===== config.mk =====
export PLATFORM = ihp-sg13g2
export DESIGN_NAME = alu_mul_sequencer
export DESIGN_NICKNAME = d
export VERILOG_FILES = /design/src/rtl/alu_mul_sequencer.sv
export SDC_FILE = /design/constraint.sdc
export NUM_CORES = 1
export LEC_CHECK = 0
export ABC_AREA = 0
export BUFFER_PORTS_ARGS = -buffer_cell sg13g2_buf_2
export CAP_MARGIN = 5
export CORE_MARGIN = 24
export CORE_UTILIZATION = 55
export CTS_BUF_LIST = sg13g2_buf_4
export DETAILED_ROUTE_END_ITERATION = 16
export MAX_ROUTING_LAYER = Metal4
export PLACE_DENSITY = 0.81
export REMOVE_ABC_BUFFERS = 1
export SETUP_SLACK_MARGIN = 0.15
export SLEW_MARGIN = 15
export SYNTH_ARGS = -nofsm -noshare
export SYNTH_HDL_FRONTEND = slang
export SYNTH_SLANG_ARGS = --single-unit
export TNS_END_PERCENT = 20

===== constraint.sdc =====
create_clock -name clk -period 1.3 [get_ports clk]
set_clock_uncertainty 0.05 [all_clocks]
set_input_delay 0.13 -clock clk [delete_from_list [all_inputs] [get_ports clk]]
set_output_delay 0.13 -clock clk [all_outputs]
set_load 0.05 [all_outputs]

===== src/rtl/alu_mul_sequencer.sv =====
// Iterative shift-and-add multiplier (low 32 bits of a 32x32 product) that borrows
// the shared execute-stage ALU for its additions through a request/grant handshake.
module alu_mul_sequencer #(
  parameter bit EARLY_EXIT = 1'b1
) (
  input  logic        clk,
  input  logic        reset_n,
  input  logic        req_valid,
  output logic        req_ready,
  input  logic [31:0] req_a,
  input  logic [31:0] req_b,
  input  logic        flush,
  output logic        resp_valid,
  input  logic        resp_ready,
  output logic [31:0] resp_data,
  output logic        alu_req,
  input  logic        alu_grant,
  output logic [6:0]  alu_ctl,
  output logic [31:0] alu_a,
  output logic [31:0] alu_b,
  input  logic [31:0] alu_out,
  output logic        busy
);

  localparam logic [1:0] ST_IDLE = 2'd0;
  localparam logic [1:0] ST_RUN  = 2'd1;
  localparam logic [1:0] ST_DONE = 2'd2;
  localparam logic [6:0] ALU_ADD = 7'b0000010;

  logic [1:0]  state_r,    state_nxt_s;
  logic [31:0] acc_r,      acc_nxt_s;
  logic [31:0] mcand_r,    mcand_nxt_s;
  logic [31:0] mplier_r,   mplier_nxt_s;
  logic [5:0]  step_cnt_r, step_cnt_nxt_s;
  logic        last_step_s;
  logic        run_s;

  // Next-state and datapath update; flush overrides every other event.
  always_comb begin
    state_nxt_s    = state_r;
    acc_nxt_s      = acc_r;
    mcand_nxt_s    = mcand_r;
    mplier_nxt_s   = mplier_r;
    step_cnt_nxt_s = step_cnt_r;
    last_step_s    = 1'b0;
    if (EARLY_EXIT) begin
      last_step_s = (mplier_r[31:1] == 31'd0);
    end else begin
      last_step_s = (step_cnt_r == 6'd31);
    end
    if (flush) begin
      state_nxt_s = ST_IDLE;
    end else begin
      case (state_r)
        ST_IDLE: begin
          if (req_valid) begin
            acc_nxt_s      = 32'd0;
            mcand_nxt_s    = req_a;
            mplier_nxt_s   = req_b;
            step_cnt_nxt_s = 6'd0;
            state_nxt_s    = ST_RUN;
          end else begin
            state_nxt_s = ST_IDLE;
          end
        end
        ST_RUN: begin
          // An exhausted multiplier finishes without waiting for the ALU.
          if (EARLY_EXIT && (mplier_r == 32'd0)) begin
            state_nxt_s = ST_DONE;
          end else if (alu_grant) begin
            if (mplier_r[0]) begin
              acc_nxt_s = alu_out;
            end else begin
              acc_nxt_s = acc_r;
            end
            mcand_nxt_s    = {mcand_r[30:0], 1'b0};
            mplier_nxt_s   = {1'b0, mplier_r[31:1]};
            step_cnt_nxt_s = step_cnt_r + 6'd1;
            if (last_step_s) begin
              state_nxt_s = ST_DONE;
            end else begin
              state_nxt_s = ST_RUN;
            end
          end else begin
            state_nxt_s = ST_RUN;
          end
        end
        ST_DONE: begin
          if (resp_ready) begin
            state_nxt_s = ST_IDLE;
          end else begin
            state_nxt_s = ST_DONE;
          end
        end
        default: begin
          state_nxt_s = ST_IDLE;
        end
      endcase
    end
  end

  // State and datapath registers.
  always_ff @(posedge clk or negedge reset_n) begin
    if (!reset_n) begin
      state_r    <= ST_IDLE;
      acc_r      <= 32'd0;
      mcand_r    <= 32'd0;
      mplier_r   <= 32'd0;
      step_cnt_r <= 6'd0;
    end else begin
      state_r    <= state_nxt_s;
      acc_r      <= acc_nxt_s;
      mcand_r    <= mcand_nxt_s;
      mplier_r   <= mplier_nxt_s;
      step_cnt_r <= step_cnt_nxt_s;
    end
  end

  // Outputs decode only registered state, so they are glitch-free and reset asynchronously.
  assign run_s      = (state_r == ST_RUN);
  assign req_ready  = (state_r == ST_IDLE);
  assign resp_valid = (state_r == ST_DONE);
  assign resp_data  = (state_r == ST_DONE) ? acc_r : 32'd0;
  assign alu_req    = run_s;
  assign alu_ctl    = run_s ? ALU_ADD : 7'd0;
  assign alu_a      = run_s ? acc_r : 32'd0;
  assign alu_b      = run_s ? mcand_r : 32'd0;
  assign busy       = (state_r != ST_IDLE);

endmodule

===== ihp-sg13g2_excerpts/config.mk =====
# From ihp-sg13g2/config.mk (excerpt)
# A value set with ?= is a default, which the design's own settings replace.
export DONT_USE_CELLS += \
sg13g2_lgcp_1 \
sg13g2_sighold \
sg13g2_slgcp_1 \
sg13g2_dfrbp_2
export CORE_MARGIN ?= 17.5
export PLACE_DENSITY ?= 0.65
export MIN_ROUTING_LAYER    ?= Metal2
export MAX_ROUTING_LAYER    ?= Metal5

===== ihp-sg13g2_excerpts/tech.lef =====
# From ihp-sg13g2/lef/sg13g2_tech.lef (excerpt)
LAYER Metal1
  TYPE ROUTING ;
  DIRECTION HORIZONTAL ;
  PITCH 0.42 ;
  WIDTH 0.16 ;
END Metal1
LAYER Metal2
  TYPE ROUTING ;
  DIRECTION VERTICAL ;
  PITCH 0.48 ;
  WIDTH 0.20 ;
END Metal2
LAYER Metal3
  TYPE ROUTING ;
  DIRECTION HORIZONTAL ;
  PITCH 0.42 ;
  WIDTH 0.20 ;
END Metal3
LAYER Metal4
  TYPE ROUTING ;
  DIRECTION VERTICAL ;
  PITCH 0.48 ;
  WIDTH 0.20 ;
END Metal4
LAYER Metal5
  TYPE ROUTING ;
  DIRECTION HORIZONTAL ;
  PITCH 0.42 ;
  WIDTH 0.20 ;
END Metal5
# From ihp-sg13g2/lef/sg13g2_stdcell.lef (excerpt)
SITE CoreSite
  CLASS CORE ;
  SIZE 0.48 BY 3.78 ;
END CoreSite

===== ihp-sg13g2_excerpts/setRC.tcl =====
# From ihp-sg13g2/setRC.tcl (excerpt)
# Resistance in kohm and capacitance in pF, per um of wire. Final timing uses extracted values instead.
set_layer_rc -layer Metal2 -resistance 2.53519E-03 -capacitance 1.69121E-04
set_layer_rc -layer Metal3 -resistance 1.54329E-03 -capacitance 1.82832E-04
set_layer_rc -layer Metal4 -resistance 6.31424E-04 -capacitance 1.66454E-04
set_layer_rc -layer Metal5 -resistance 6.84051E-04 -capacitance 8.57431E-05
set_wire_rc -signal -resistance 2.07259E-03 -capacitance 1.73072E-04
set_wire_rc -clock -resistance 2.48603E-03 -capacitance 1.44812E-04

===== ihp-sg13g2_excerpts/cells.lib =====
/* Excerpt of the cell library that the flow read, with its values unchanged. Cells: for some kinds
   of gate, the type with the most instances after synthesis (run 1). It also covers part of the
   worst setup path after layout (run 1). Some of that path's arcs have their delay table, in full.
   Where several tables fit an arc's edges, the slowest sets its delay; tables that set no delay on
   this path are left out. Further tables are examples, with their first few index points only.
   Other cells, attributes and tables are omitted. */
/* ihp-sg13g2/lib/sg13g2_stdcell_typ_1p20V_25C.lib */
library (sg13g2_stdcell_typ_1p20V_25C) {
  delay_model : table_lookup;
  capacitive_load_unit (1,pf);
  leakage_power_unit : "1pW";
  time_unit : "1ns";
  voltage_unit : "1V";
  input_threshold_pct_fall : 50;
  input_threshold_pct_rise : 50;
  nom_temperature : 25;
  nom_voltage : 1.2;
  output_threshold_pct_fall : 50;
  output_threshold_pct_rise : 50;
  slew_lower_threshold_pct_fall : 20;
  slew_lower_threshold_pct_rise : 20;
  slew_upper_threshold_pct_fall : 80;
  slew_upper_threshold_pct_rise : 80;
  operating_conditions (sg13g2_stdcell_typ_1p20V_25C) {
    process : 1;
    temperature : 25;
    voltage : 1.2;
  }
  lu_table_template (TIMING_DELAY_7x7ds1) {
    variable_1 : input_net_transition;
    variable_2 : total_output_net_capacitance;
  }
  power_lut_template (passive_POWER_7x1ds1) {
    variable_1 : input_transition_time;
  }
  cell (sg13g2_dfrbpq_1) {
    area : 48.9888;
    cell_leakage_power : 510.516;
    pin (Q) {
      direction : "output";
      function : "IQ";
    }
    pin (CLK) {
      direction : "input";
      capacitance : 0.00276968;
      internal_power () {
        rise_power (passive_POWER_7x1ds1) {
          index_1 ("0.0186, 0.0966, 0.174");
          values ( \
            "0.0110468, 0.0106605, 0.0106869" \
          );
        }
      }
    }
    pin (D) {
      direction : "input";
      capacitance : 0.00141962;
    }
    pin (RESET_B) {
      direction : "input";
      capacitance : 0.00508666;
    }
    ff (IQ,IQN) {
      clear : "RESET_B'";
      clocked_on : "CLK";
      next_state : "D";
    }
  }
  cell (sg13g2_inv_1) {
    area : 5.4432;
    cell_leakage_power : 63.0032;
    pin (Y) {
      direction : "output";
      function : "!(A)";
    }
    pin (A) {
      direction : "input";
      capacitance : 0.00286745;
    }
  }
  cell (sg13g2_nand2_1) {
    area : 7.2576;
    cell_leakage_power : 81.2456;
    pin (Y) {
      direction : "output";
      function : "!(A*B)";
    }
    pin (A) {
      direction : "input";
      capacitance : 0.00288593;
    }
    pin (B) {
      direction : "input";
      capacitance : 0.00297812;
    }
  }
  cell (sg13g2_nand3_1) {
    area : 9.072;
    pin (Y) {
      direction : "output";
      function : "!(A*B*C)";
      timing () {
        related_pin : "A";
        timing_sense : negative_unate;
        timing_type : combinational;
        cell_fall (TIMING_DELAY_7x7ds1) {
          index_1 ("0.0186, 0.0966, 0.174, 0.3294, 0.6408, 1.263, 2.5074");
          index_2 ("0.001, 0.0234, 0.039, 0.0648, 0.108, 0.18, 0.3");
          values ( \
            "0.0439296, 0.180243, 0.273306, 0.426913, 0.684112, 1.11264, 1.82685", \
            "0.0694206, 0.217081, 0.310674, 0.464647, 0.722055, 1.15111, 1.86538", \
            "0.0856332, 0.252329, 0.347774, 0.502035, 0.759518, 1.18809, 1.90242", \
            "0.108146, 0.311207, 0.416124, 0.575859, 0.834069, 1.2623, 1.97746", \
            "0.140848, 0.401689, 0.527262, 0.708536, 0.98259, 1.41476, 2.12781", \
            "0.187646, 0.531913, 0.692326, 0.915855, 1.23504, 1.70455, 2.43509", \
            "0.254861, 0.712685, 0.926169, 1.21319, 1.61689, 2.17871, 2.99382" \
          );
        }
      }
    }
    pin (A) {
      direction : "input";
      capacitance : 0.00287977;
    }
    pin (B) {
      direction : "input";
      capacitance : 0.00300949;
    }
    pin (C) {
      direction : "input";
      capacitance : 0.00297917;
    }
  }
  cell (sg13g2_o21ai_1) {
    area : 9.072;
    pin (Y) {
      direction : "output";
      function : "!((A1+A2)*B1)";
      timing () {
        related_pin : "B1";
        timing_sense : negative_unate;
        timing_type : combinational;
        when : "(!A1 * A2)";
        cell_rise (TIMING_DELAY_7x7ds1) {
          index_1 ("0.0186, 0.0966, 0.174, 0.3294, 0.6408, 1.263, 2.5074");
          index_2 ("0.001, 0.0234, 0.039, 0.0648, 0.108, 0.18, 0.3");
          values ( \
            "0.0262113, 0.103863, 0.156151, 0.242507, 0.386914, 0.627693, 1.0289", \
            "0.049992, 0.147256, 0.200681, 0.287231, 0.43188, 0.672791, 1.0747", \
            "0.0625123, 0.18345, 0.241251, 0.329751, 0.474512, 0.715363, 1.11694", \
            "0.0802571, 0.241576, 0.311932, 0.411152, 0.56194, 0.803997, 1.20556", \
            "0.103777, 0.328262, 0.421662, 0.547293, 0.722422, 0.979961, 1.38616", \
            "0.13537, 0.446501, 0.576663, 0.744918, 0.972709, 1.28196, 1.72688", \
            "0.176977, 0.604649, 0.788552, 1.02673, 1.33513, 1.7471, 2.29607" \
          );
        }
      }
    }
    pin (A1) {
      direction : "input";
      capacitance : 0.00337155;
    }
    pin (A2) {
      direction : "input";
      capacitance : 0.0033406;
    }
    pin (B1) {
      direction : "input";
      capacitance : 0.00320963;
    }
  }
}

# ---- Cells and area after synthesis (run 1), for the excerpt's cell types
# lib_cell n total_area_um2
set synth_cells_by_type {}
lappend synth_cells_by_type {dfrbpq_1 98 4800.9}
lappend synth_cells_by_type {nand2_1 67 486.3}
lappend synth_cells_by_type {inv_1 66 359.3}
lappend synth_cells_by_type {nand3_1 63 571.5}
lappend synth_cells_by_type {o21ai_1 34 308.4}
lappend synth_cells_by_type {{types not in the excerpt (24)} 390 5140.2}
lappend synth_cells_by_type {total 718 11666.6}

# ---- Worst setup path after layout (run 1), arc by arc
# Loads are pin plus wire capacitance. Wire resistance can move a delay away from a plain table lookup.
dict set report layout_launch {
  path_type {register -> register}
  launch_clock_arrival_ns 0.3042
}
# lib_cell pins edge_in_out input_wire_delay_ns input_slew_ns fanout output_load_pF cell_delay_ns
set layout_path_arcs {}
lappend layout_path_arcs {dfrbpq_2 CLK->Q rise->rise 0.0000 0.0514 4 0.0162 0.2070}
lappend layout_path_arcs {nand2b_2 A_N->Y rise->rise 0.0001 0.0457 2 0.0104 0.0956}
lappend layout_path_arcs {inv_2 A->Y rise->fall 0.0001 0.0387 2 0.0132 0.0380}
lappend layout_path_arcs {buf_1 A->X fall->fall 0.0001 0.0287 1 0.0036 0.0632}
lappend layout_path_arcs {buf_1 A->X fall->fall 0.0000 0.0215 1 0.0036 0.0603}
lappend layout_path_arcs {a221oi_1 A2->Y fall->rise 0.0000 0.0214 1 0.0051 0.1561}
lappend layout_path_arcs {buf_4 A->X rise->rise 0.0000 0.1318 4 0.0516 0.1682}
lappend layout_path_arcs {buf_8 A->X rise->rise 0.0008 0.0689 6 0.0446 0.0973}
lappend layout_path_arcs {buf_16 A->X rise->rise 0.0003 0.0361 8 0.0406 0.0722}
lappend layout_path_arcs {nand3_1 A->Y rise->fall 0.0007 0.0244 1 0.0109 0.1064}
lappend layout_path_arcs {o21ai_1 B1->Y fall->rise 0.0002 0.1097 1 0.0101 0.0934}
dict set report layout_capture {
  arrival_ns 1.4645
  required_time_ns 1.4118
  path_slack_ns -0.0527
}

==> summary.md, run 1 <==
| Metric | Value |
|---|---|
| Status | `finished with violations` |
| Failing checks | `max-fanout violations, negative setup slack` |
| Slew Limit Fails | `0` |
| Worst slew margin | `0.8863` |
| Clk network pwr share | `0.136` |
| Switch share | `0.2672` |
| Leak pwr | `391.3 nW` |
| Metal4 wire length | `3832 um` |
| # DRC | `0` |
| Critical Path RT | `1410 ps` |
| Wire length on Metal2 | `19140 um` |
| Hold path depth | `4` |
| Skew-Pair Late Insertion Delay | `320 ps` |
| WS Path Type | `reg2reg` |
| Syn avg cell area | `16.25 sq um` |
| Via density | `6.588` |
| Initial detailed-routing violation count | `711` |
| Largest cells by area after synthesis | `dfrbpq_1 41%, mux2_1 9.3%, and2_1 5.0%` |
| Largest net degree at the start of global routing | `17` |
| Max_cap viols | `0` |
| Hold_sp | `req_a[0]` |
| Final hold vios | `0` |
| Crit path DAT | `1460 ps` |
| Clock sinks | `98` |
| Worst-path cell chain | `nand2b_2 -> inv_2 -> buf_1 -> buf_1 -> a221oi_1 -> buf_4 -> buf_8 -> buf_16 -> nand3_1 -> o21ai_1` |
| Die area | `37500 sq um` |
| Diodes inserted | `0` |
| Vias after detailed routing | `7405` |
| Final #Nets | `1214` |
| First-pass GRT wire length | `53250 um` |
| Wirelength, routed | `39840 um` |
| Buf+Inv Stages, Crit Path | `6` |
| Filler Cell Count | `522` |
| Overflow after GRT | `0` |
| CTS Buffer Depth | `2` |
| Critical Path Start Type | `flop` |
| Post-Syn Instances | `718` |
| HPWL Detailed | `23120 um` |
| CP Max Fanout | `8` |
| Routed wl Metal3 | `16880 um` |
| Placer congestion estimate | `0.7551` |
| Post-synthesis sequential area ratio | `0.4115` |
| Critical path's largest stage delay | `210 ps` |
| Routed wire per std cell | `35.45 um` |
| Seq cells post-synth | `98` |
| Vias in the first global route | `7011` |
| Unrepaired setup endpoints after global routing | `true` |
| FF-to-FF setup slack | `-50 ps` |
| Fin util | `0.8918` |
| Port bufs | `202` |
| R2R cell count | `10` |
| Endpoint class of the critical path | `flop` |
| Largest delay share family, worst path | `buffers and inverters` |
| Maximum VDD drop | `20.81 mV` |
| Warnings, synthesis | `1` |
| Slowest-stage cell, CP | `dfrbpq_2` |
| Clock-pin slew on the worst setup and hold paths | `50 ps` |
| Synth top area share | `0.4115` |
| Initial core utilization | `0.5735` |
| Pins over their fanout limit | `1` |
| Synthesized area | `11670 sq um` |
| Max H-tree Level | `4` |
| # IOs | `209` |
| Gr usage total | `0.1760` |
| Area grow syn2layout | `55.49%` |
| Root Driver | `buf_4` |
| # setup viols final | `41` |
| Reg-to-Reg End | `acc_r[0]` |
| Design Area, Final | `18140 sq um` |
| Cts bufs inserted | `17` |
| Die W | `193.6 um` |
| PD cells | `521.2 nW/um^2` |
| Tmin final | `1353 ps` |
| Tightest Hold Check Type | `in2reg` |
| Seq pwr share | `0.567` |
| Worst-Margin Slew | `285.1 ps` |
| Max Used Layer | `Metal4` |
| P_int | `6.929 mW` |
| Count of cell types in the netlist | `29` |
| Antenna Nets Post-Route | `0` |
| Combinational group share of total power | `0.297` |
| Share of cells above drive strength 1 | `0.4030` |
| Initial antenna violation count | `0` |
| Placed cell area | `13950 sq um` |
| Switch Pwr | `2.526 mW` |
| Crit share post-route | `1.041` |
| Post-Place Cells | `1004` |
| Area leader, netlist | `dfrbpq_1` |
| Fmax | `0.7393 GHz` |
| WHS Endpoint | `mcand_r[0]` |
| Setup ws final | `-52.72 ps` |
| CTS tree | `built` |
| Std cell rows | `37` |
| FF-to-FF Start | `state_r[1]` |
| Non-Filler Instances | `1124` |
| Crit-path most repeated cell | `buf_1` |
| Die Y-Extent | `193.6 um` |
| Drt pass-1 iters | `5` |
| Core box area | `20340 sq um` |
| Well tap count | `0` |
Yosys cell counts, drive strengths merged:
library cell,number
nand2b,3
inv,67
nand3,63
mux2,62
buf,76
nor3,1
nand4,3
tielo,1
a221oi,33
and2,64
o21ai,34
or2,1
dfrbpq,98
nand2,67
or4,32
nor4,7
nor2b,1
nor2,37
a21oi,34
a21o,1
and4,33
per-layer routing:
metal   vias to the layer above  track usage
Metal1                     3377            -
Metal2                     3521       0.3273
Metal3                      507       0.1883
Metal4                        0     0.008877
Metal5                        -            -
per-stage QoR:
stage | power, mW | setup TNS (ps) | worst slack, ps | hold WS [ps]
2_1_floorplan | 6.512 | -323320 | -3508 | 132.7
5_1_grt | 9.779 | -8993 | -147.9 | -1.458
6_report | 9.456 | -672.7 | -52.72 | 28.80
3_3_place_gp | 7.207 | 0 | 11.68 | 219.0
4_1_cts | 9.024 | -577.0 | -42.82 | 1.021
3_5_place_dp | 7.276 | -597.5 | -73.60 | 222.0
cell type report:
type                    instances  area, sq um  share of cell area
flip-flops and latches         98         4819              0.2657
multi-input cells             476         5585              0.3079
clock buffers                  17        246.8             0.01360
tie cells                       6        43.55            0.002400
inverters                      67        420.9             0.02320
clock inverters                14        76.20            0.004201
repair buffers                446         6949              0.3831
cells in the final DEF (no fill, tap or decap), types with 2 or more instances in the layout:
master,Yosys,final
buf_2,23,144
buf_8,9,123
buf_1,29,100
dfrbpq_1,98,88
nand3_1,63,63
mux2_1,60,60
and2_1,64,52
inv_1,66,50
dlygate4sd3_1,0,37
nand2_1,67,35
a21oi_1,34,34
o21ai_1,34,34
a221oi_1,33,33
buf_4,5,33
nand2_2,0,32
or4_1,32,32
inv_2,1,31
and4_1,31,31
nor2_2,1,27
buf_16,10,26
and2_2,0,12
nor2_1,36,10
dfrbpq_2,0,10
nor4_2,7,7
tielo,1,6
nand4_1,3,3
nand2b_1,3,2
and4_2,2,2
mux2_2,2,2
worst reg2reg max path, delay by kind of cell (launching register included):
kind	cells	stage delay (ps)
buf+inv	6	500
compound gates	2	250
simple gates	2	210
flops	1	210
state kept, by name (all words and copies together), names as in the netlist:
register / cells
mcand_r: 32
acc_r: 32
state_r: 2
mplier_r: 32
worst max path at each step:
stage / start / end / slack [ps] / cells past startpoint
5_1_grt: state_r[1] / alu_a[17] / -150 / 7
3_3_place_gp: mplier_r[3] / mcand_r[15] / 10 / 6
4_1_cts: state_r[1] / alu_a[17] / -40 / 7
6_report: state_r[1] / acc_r[0] / -50 / 10
3_5_place_dp: mplier_r[12] / mcand_r[15] / -70 / 6
2_1_floorplan: state_r[1] / acc_r[0] / -3510 / 5
repair_timing:
item	in CTS	in global routing
hold buffers	37	0
gates resized for setup	330	107
endpoints found under the setup margin	177	195
endpoints found under the hold margin	36	0
pin swaps	65	48
setup buffers	29	23
cells by family after synthesis:
group,after synthesis,share of synthesized area
buffers and inverters,143,0.1306
AO/OA/AOI/OAI,102,0.09502
multiplexers,62,0.09673
other,1,0.0006221
AND/OR/NAND/NOR,312,0.2655
flip-flops,98,0.4115
power groups by stage:
stage / registers (mW) / logic [mW] / clock network [mW]
after CTS: 5.30 / 2.50 / 1.23
after global placement: 5.30 / 1.91 / 0
final: 5.36 / 2.81 / 1.29
after detailed placement: 5.32 / 1.95 / 0
after floorplan: 5.26 / 1.25 / 0
after global routing: 5.40 / 2.96 / 1.41
No activity file was read; power rests on OpenSTA's default activity.
==> inputs of run 2 (changes only) <==
--- a/config.mk
+++ b/config.mk
@@ -16,6 +16,7 @@
 export PLACE_DENSITY = 0.81
 export REMOVE_ABC_BUFFERS = 1
 export SETUP_SLACK_MARGIN = 0.15
+export SKIP_CTS_REPAIR_TIMING = 1
 export SLEW_MARGIN = 15
 export SYNTH_ARGS = -nofsm -noshare
 export SYNTH_HDL_FRONTEND = slang
==> run 2 against run 1 <==
Compared with the run above: the flow still finishes with violations (max-fanout violations, negative setup slack); flip-flop and latch count is the same; highest routed layer unchanged; largest cell class unchanged; die area is the same; register-to-register slack is essentially flat; non-clock buffer count shrank 31; largest power group unchanged; setup slack gained 9.2 ps; sequential share of layout area grew 1.0 points; routed wire length shrank 9.6%; total power shrank 2.5%.
==> summary.md, run 2 (synthesis results as in run 1) <==
| Metric | Value |
|---|---|
| Status | `finished with violations` |
| Failing checks | `max-fanout violations, negative setup slack` |
| Most frequent cells in the layout | `147 x buf_2, 121 x buf_8, 91 x dfrbpq_1` |
| # setup viols final | `54` |
| Tightest Hold Check Type | `in2reg` |
| Well tap count | `0` |
| Min Hold Slack | `18.63 ps` |
| CTS tree | `built` |
| # IOs | `209` |
| Placed cell area | `13950 sq um` |
| Port bufs | `202` |
| Clock sinks | `98` |
| Antenna Nets Post-Route | `0` |
| Skew-Pair Late Insertion Delay | `300 ps` |
| Final #Nets | `1183` |
| Crit path DAT | `1160 ps` |
| Combinational group share of total power | `0.285` |
| Initial detailed-routing violation count | `614` |
| Die W | `193.6 um` |
| Switch share | `0.2599` |
| Critical Path RT | `1120 ps` |
| Vias in the first global route | `6305` |
| Pins over their fanout limit | `1` |
| Slew Limit Fails | `0` |
| Critical Path Start Type | `flop` |
| Setup WS pre-CTS | `-73.60 ps` |
| Area grow syn2layout | `49.42%` |
| WS Path Type | `reg2out` |
| HPWL Detailed | `23120 um` |
| Wirelength, routed | `36010 um` |
| Setup ws final | `-43.47 ps` |
| Most common cell after layout, fill and taps aside | `buf_2` |
| Metal4 wire length | `2296 um` |
| Top flop regs | `acc_r: 32 flops, mcand_r: 32 flops, mplier_r: 32 flops` |
| Via density | `6.435` |
| CTS Buffer Depth | `2` |
| CP Max Fanout | `8` |
| PD cells | `528.7 nW/um^2` |
| Worst slew margin | `0.9020` |
| Max H-tree Level | `4` |
| Vias after detailed routing | `7033` |
| Filler Cell Count | `592` |
| Unrepaired setup endpoints after global routing | `true` |
| Die area | `37500 sq um` |
| Fmax | `0.7443 GHz` |
| Placer congestion estimate | `0.7551` |
| Gr usage total | `0.1347` |
| Routed wire per std cell | `32.95 um` |
| Routed wl Metal3 | `15800 um` |
| Root Driver | `buf_4` |
| Core box area | `20340 sq um` |
| Endpoint class of the critical path | `output port` |
| Share of cells above drive strength 1 | `0.3824` |
| Area of the multi-input gates | `5539 sq um` |
| Clk network pwr share | `0.135` |
| Drt pass-1 iters | `5` |
| Reg area | `4814 sq um` |
| Final hold vios | `0` |
| Crit share post-route | `1.033` |
| Leak pwr | `413.1 nW` |
| Initial core utilization | `0.5735` |
| Diodes inserted | `0` |
| Initial antenna violation count | `0` |
| Die Y-Extent | `193.6 um` |
| P_int | `6.821 mW` |
| Design Area, Final | `17430 sq um` |
| Overflow after GRT | `0` |
| # DRC | `0` |
| Worst-Margin Slew | `245.6 ps` |
| Tmin final | `1343 ps` |
| Std cell rows | `37` |
| Switch Pwr | `2.396 mW` |
| First-pass GRT wire length | `41790 um` |
| Clock-pin slew on the worst setup and hold paths | `50 ps` |
| Fin util | `0.8570` |
| Largest net degree at the start of global routing | `17` |
| Seq pwr share | `0.580` |
| Max_cap viols | `0` |
| Tot Pwr | `9.217 mW` |
| Cts bufs inserted | `17` |
| Maximum VDD drop | `12.59 mV` |
| Wire length on Metal2 | `17920 um` |
[run 2: changes by cell type in the layout (fill, tap and decap cells not counted), sizes merged]
cell  previous run  this run
buf            426       395
[run 2: final timing paths]
path | startpoint | slack [ps] | cells after the start | endpoint
setup / recovery | state_r[1] | -40 | 7 | alu_a[14]
hold reg to reg | mplier_r[31] | 280 | 2 | mplier_r[31]
max in group asynchronous | reset_n | 350 | 5 | acc_r[23]
min in group asynchronous | reset_n | 390 | 2 | mcand_r[5]
hold / removal | req_valid | 20 | 3 | state_r[0]
setup reg to reg | mplier_r[14] | -40 | 6 | mcand_r[11]
[run 2: cell type report]
| cell class | instances | area share |
|---|---|---|
| timing repair buffer | 415 | 0.3611 |
| multi-input combinational | 476 | 0.3178 |
| sequential | 98 | 0.2761 |
| inverter | 67 | 0.02404 |
| clock buffer | 17 | 0.01415 |
| clock inverter | 14 | 0.004371 |
| tie | 6 | 0.002498 |
[run 2: critical path, stage by stage (launching register included)]
cell and delay, ps:
dfrbpq_2 200, nand2b_2 130, buf_8 90, buf_16 80, buf_16 80, buf_16 70, nor2_2 80, buf_8 110
[run 2: layer usage]
metal,global-route usage,share of wire,vias to the layer above
Metal1,-,-,3313
Metal4,0,0.064,0
Metal3,0.1693,0.44,385
Metal2,0.2249,0.50,3335
Metal5,-,0,-
[run 2: power groups by stage]
| stage | clock, mW | sequential [mW] | combinational, mW |
|---|---|---|---|
| after detailed placement | 0 | 5.32 | 1.95 |
| after CTS | 1.23 | 5.27 | 1.96 |
| final | 1.24 | 5.35 | 2.63 |
| after global placement | 0 | 5.30 | 1.91 |
| after global routing | 1.37 | 5.39 | 2.79 |
| after floorplan | 0 | 5.26 | 1.25 |
[run 2: stage by stage]
stage	instances	setup TNS (ps)
3_5_place_dp	1004	-597.5
3_3_place_gp	1004	0
4_1_cts	1035	-12170
6_report	1093	-880.3
2_1_floorplan	647	-323320
5_1_grt	1093	-8473
==> inputs of run 3 (changes only) <==
==> constraint.sdc (replaced) <==
create_clock -name clk -period 1.3 [get_ports clk]
set_clock_uncertainty 0.05 [all_clocks]
set_input_delay 0 -clock clk [delete_from_list [all_inputs] [get_ports clk]]
set_output_delay 0 -clock clk [all_outputs]
set_load 0.05 [all_outputs]
==> run 3 against run 2 <==
Compared with the run above: the run ends with negative hold slack, max-fanout violations, negative setup slack unresolved; routed wire length grew 14%; sequential power is essentially flat; cell area grew 6.2%; clock-buffer cell count is the same; non-clock buffer count grew 75; largest cell class unchanged.
==> summary.md, run 3 (synthesis results as in run 1) <==
| Metric | Value |
|---|---|
| Max_cap viols | `0` |
| Diodes inserted | `0` |
| Reg-to-Reg End | `mcand_r[21]` |
| Crit-path most repeated cell | `buf_8` |
| Top flop regs | `acc_r: 32 flops, mcand_r: 32 flops, mplier_r: 32 flops` |
| Tightest Hold Check Type | `in2reg` |
| R2R cell count | `8` |
| Max H-tree Level | `4` |
| Critical Path RT | `1440 ps` |
| # setup viols final | `47` |
| Die area | `37500 sq um` |
| Initial detailed-routing violation count | `751` |
| Initial antenna violation count | `0` |
| Crit share post-route | `1.081` |
| Clk network pwr share | `0.137` |
| Crit path DAT | `1540 ps` |
| Skew-Pair Late Insertion Delay | `310 ps` |
| Vias in the first global route | `6364` |
| Fmax | `0.7113 GHz` |
| Maximum VDD drop | `23.88 mV` |
| Combinational group share of total power | `0.297` |
| Most common cell after layout, fill and taps aside | `buf_2` |
| Hold_sp | `req_a[24]` |
| Pins over their fanout limit | `1` |
| Slowest-stage cell, CP | `and4_2` |
| Failing checks | `negative hold slack, max-fanout violations, negative setup slack` |
| First-pass GRT wire length | `41690 um` |
| # DRC | `0` |
| Buf+Inv Stages, Crit Path | `4` |
| Endpoint class of the critical path | `flop` |
| Clock sinks | `98` |
| FF-to-FF setup slack | `-110 ps` |
| Core box area | `20340 sq um` |
| Switch Pwr | `2.576 mW` |
| Design Area, Final | `18510 sq um` |
| Overflow after GRT | `0` |
| Worst slew margin | `0.8984` |
| Tmin final | `1406 ps` |
| Hold path depth | `4` |
| Non-Filler Instances | `1168` |
| Unrepaired setup endpoints after global routing | `true` |
| CP Max Fanout | `8` |
| Worst-Margin Slew | `254.8 ps` |
| Largest net degree at the start of global routing | `17` |
| Placed cell area | `14010 sq um` |
| Die W | `193.6 um` |
| P_int | `6.913 mW` |
| Switch share | `0.2715` |
| Status | `finished with violations` |
| Gr usage total | `0.1332` |
| Root Driver | `buf_4` |
| WS Path Type | `reg2reg` |
| Via density | `6.535` |
| HPWL Detailed | `22980 um` |
| Leak pwr | `378.6 nW` |
| Placer congestion estimate | `0.7576` |
| Antenna Nets Post-Route | `0` |
| Std cell rows | `37` |
| WHS Endpoint | `mcand_r[24]` |
| Critical path's largest stage delay | `260 ps` |
| Final hold vios | `1` |
| Largest delay share family, worst path | `simple AND/OR/NAND/NOR gates` |
| Cts bufs inserted | `17` |
| Area grow syn2layout | `58.65%` |
| Setup TNS | `-1894 ps` |
| Seq pwr share | `0.566` |
| Routed wire per std cell | `35.26 um` |
| Share of cells above drive strength 1 | `0.3527` |
| Vias after detailed routing | `7633` |
| Setup ws final | `-105.9 ps` |
| PD cells | `512.7 nW/um^2` |
| Final #Nets | `1258` |
| Most frequent cells in the layout | `147 x buf_2, 120 x buf_8, 98 x buf_1` |
| Worst-path cell chain | `nor4_2 -> and4_2 -> buf_8 -> buf_8 -> buf_16 -> buf_1 -> and4_1 -> or4_1` |
| Slew Limit Fails | `0` |
| Die Y-Extent | `193.6 um` |
| Clock-pin slew on the worst setup and hold paths | `60 ps` |
| CTS Buffer Depth | `2` |
| Port bufs | `202` |
| FF-to-FF Start | `mplier_r[29]` |
| Critical Path Start Type | `flop` |
| Drt pass-1 iters | `4` |
| CTS tree | `built` |
| Min Hold Slack | `-0.4101 ps` |
| Wirelength, routed | `41180 um` |
| # IOs | `209` |
| Post-Place Cells | `1020` |
| Initial core utilization | `0.5735` |
| Well tap count | `0` |
## run 3: changes by cell type in the layout (fill, tap and decap cells not counted), sizes merged
cell	before	now
buf	395	414
dlygate4sd3	37	93
## run 3: layout make-up
type                    instances  area (sq um)
clock inverters                14         76.20
multi-input cells             476          5538
inverters                      67         406.4
tie cells                       6         43.55
fillers                       471          1833
flip-flops and latches         98          4815
repair buffers                490          7383
clock buffers                  17         246.8
## run 3: worst min-delay path, stage by stage
cell and delay [ps]:
buf_2 50, nand2_1 80, a21oi_1 80, or4_1 80
## run 3: how the worst max path moves through the flow
stage	startpoint	endpoint	cells past startpoint	slack, ps
2_1_floorplan	state_r[1]	acc_r[0]	5	-3510
3_3_place_gp	mplier_r[3]	mcand_r[2]	6	-0.6
3_5_place_dp	mplier_r[30]	mcand_r[1]	7	-140
4_1_cts	state_r[0]	alu_a[17]	6	-180
5_1_grt	mplier_r[14]	mcand_r[0]	6	-160
6_report	mplier_r[29]	mcand_r[21]	8	-110
## run 3: metrics by stage
| stage | util | hold slack [ps] | worst slack, ps | power (mW) |
|---|---|---|---|---|
| 2_1_floorplan | - | 2.717 | -3508 | 6.512 |
| 3_3_place_gp | 0.6882 | 90.18 | -0.6386 | 7.212 |
| 3_5_place_dp | 0.6889 | 89.88 | -141.4 | 7.276 |
| 4_1_cts | 0.7048 | -226.4 | -183.3 | 8.485 |
| 5_1_grt | 0.9099 | -2.604 | -163.3 | 9.809 |
| 6_report | 0.9099 | -0.4101 | -105.9 | 9.490 |
## run 3: power by group through the flow
stage / registers (mW) / logic, mW / clock network, mW
finish: 5.37 / 2.82 / 1.30
global route: 5.41 / 2.98 / 1.42
CTS: 5.27 / 1.96 / 1.26
detailed placement: 5.32 / 1.95 / 0
global placement: 5.30 / 1.91 / 0
floorplan: 5.26 / 1.25 / 0
## run 3: per-layer routing
layer,up-vias,track usage,wire [um]
Metal5,-,-,0
Metal4,0,0.0001200,3259
Metal3,468,0.1689,16790
Metal2,3701,0.2205,21130
Metal1,3464,-,-
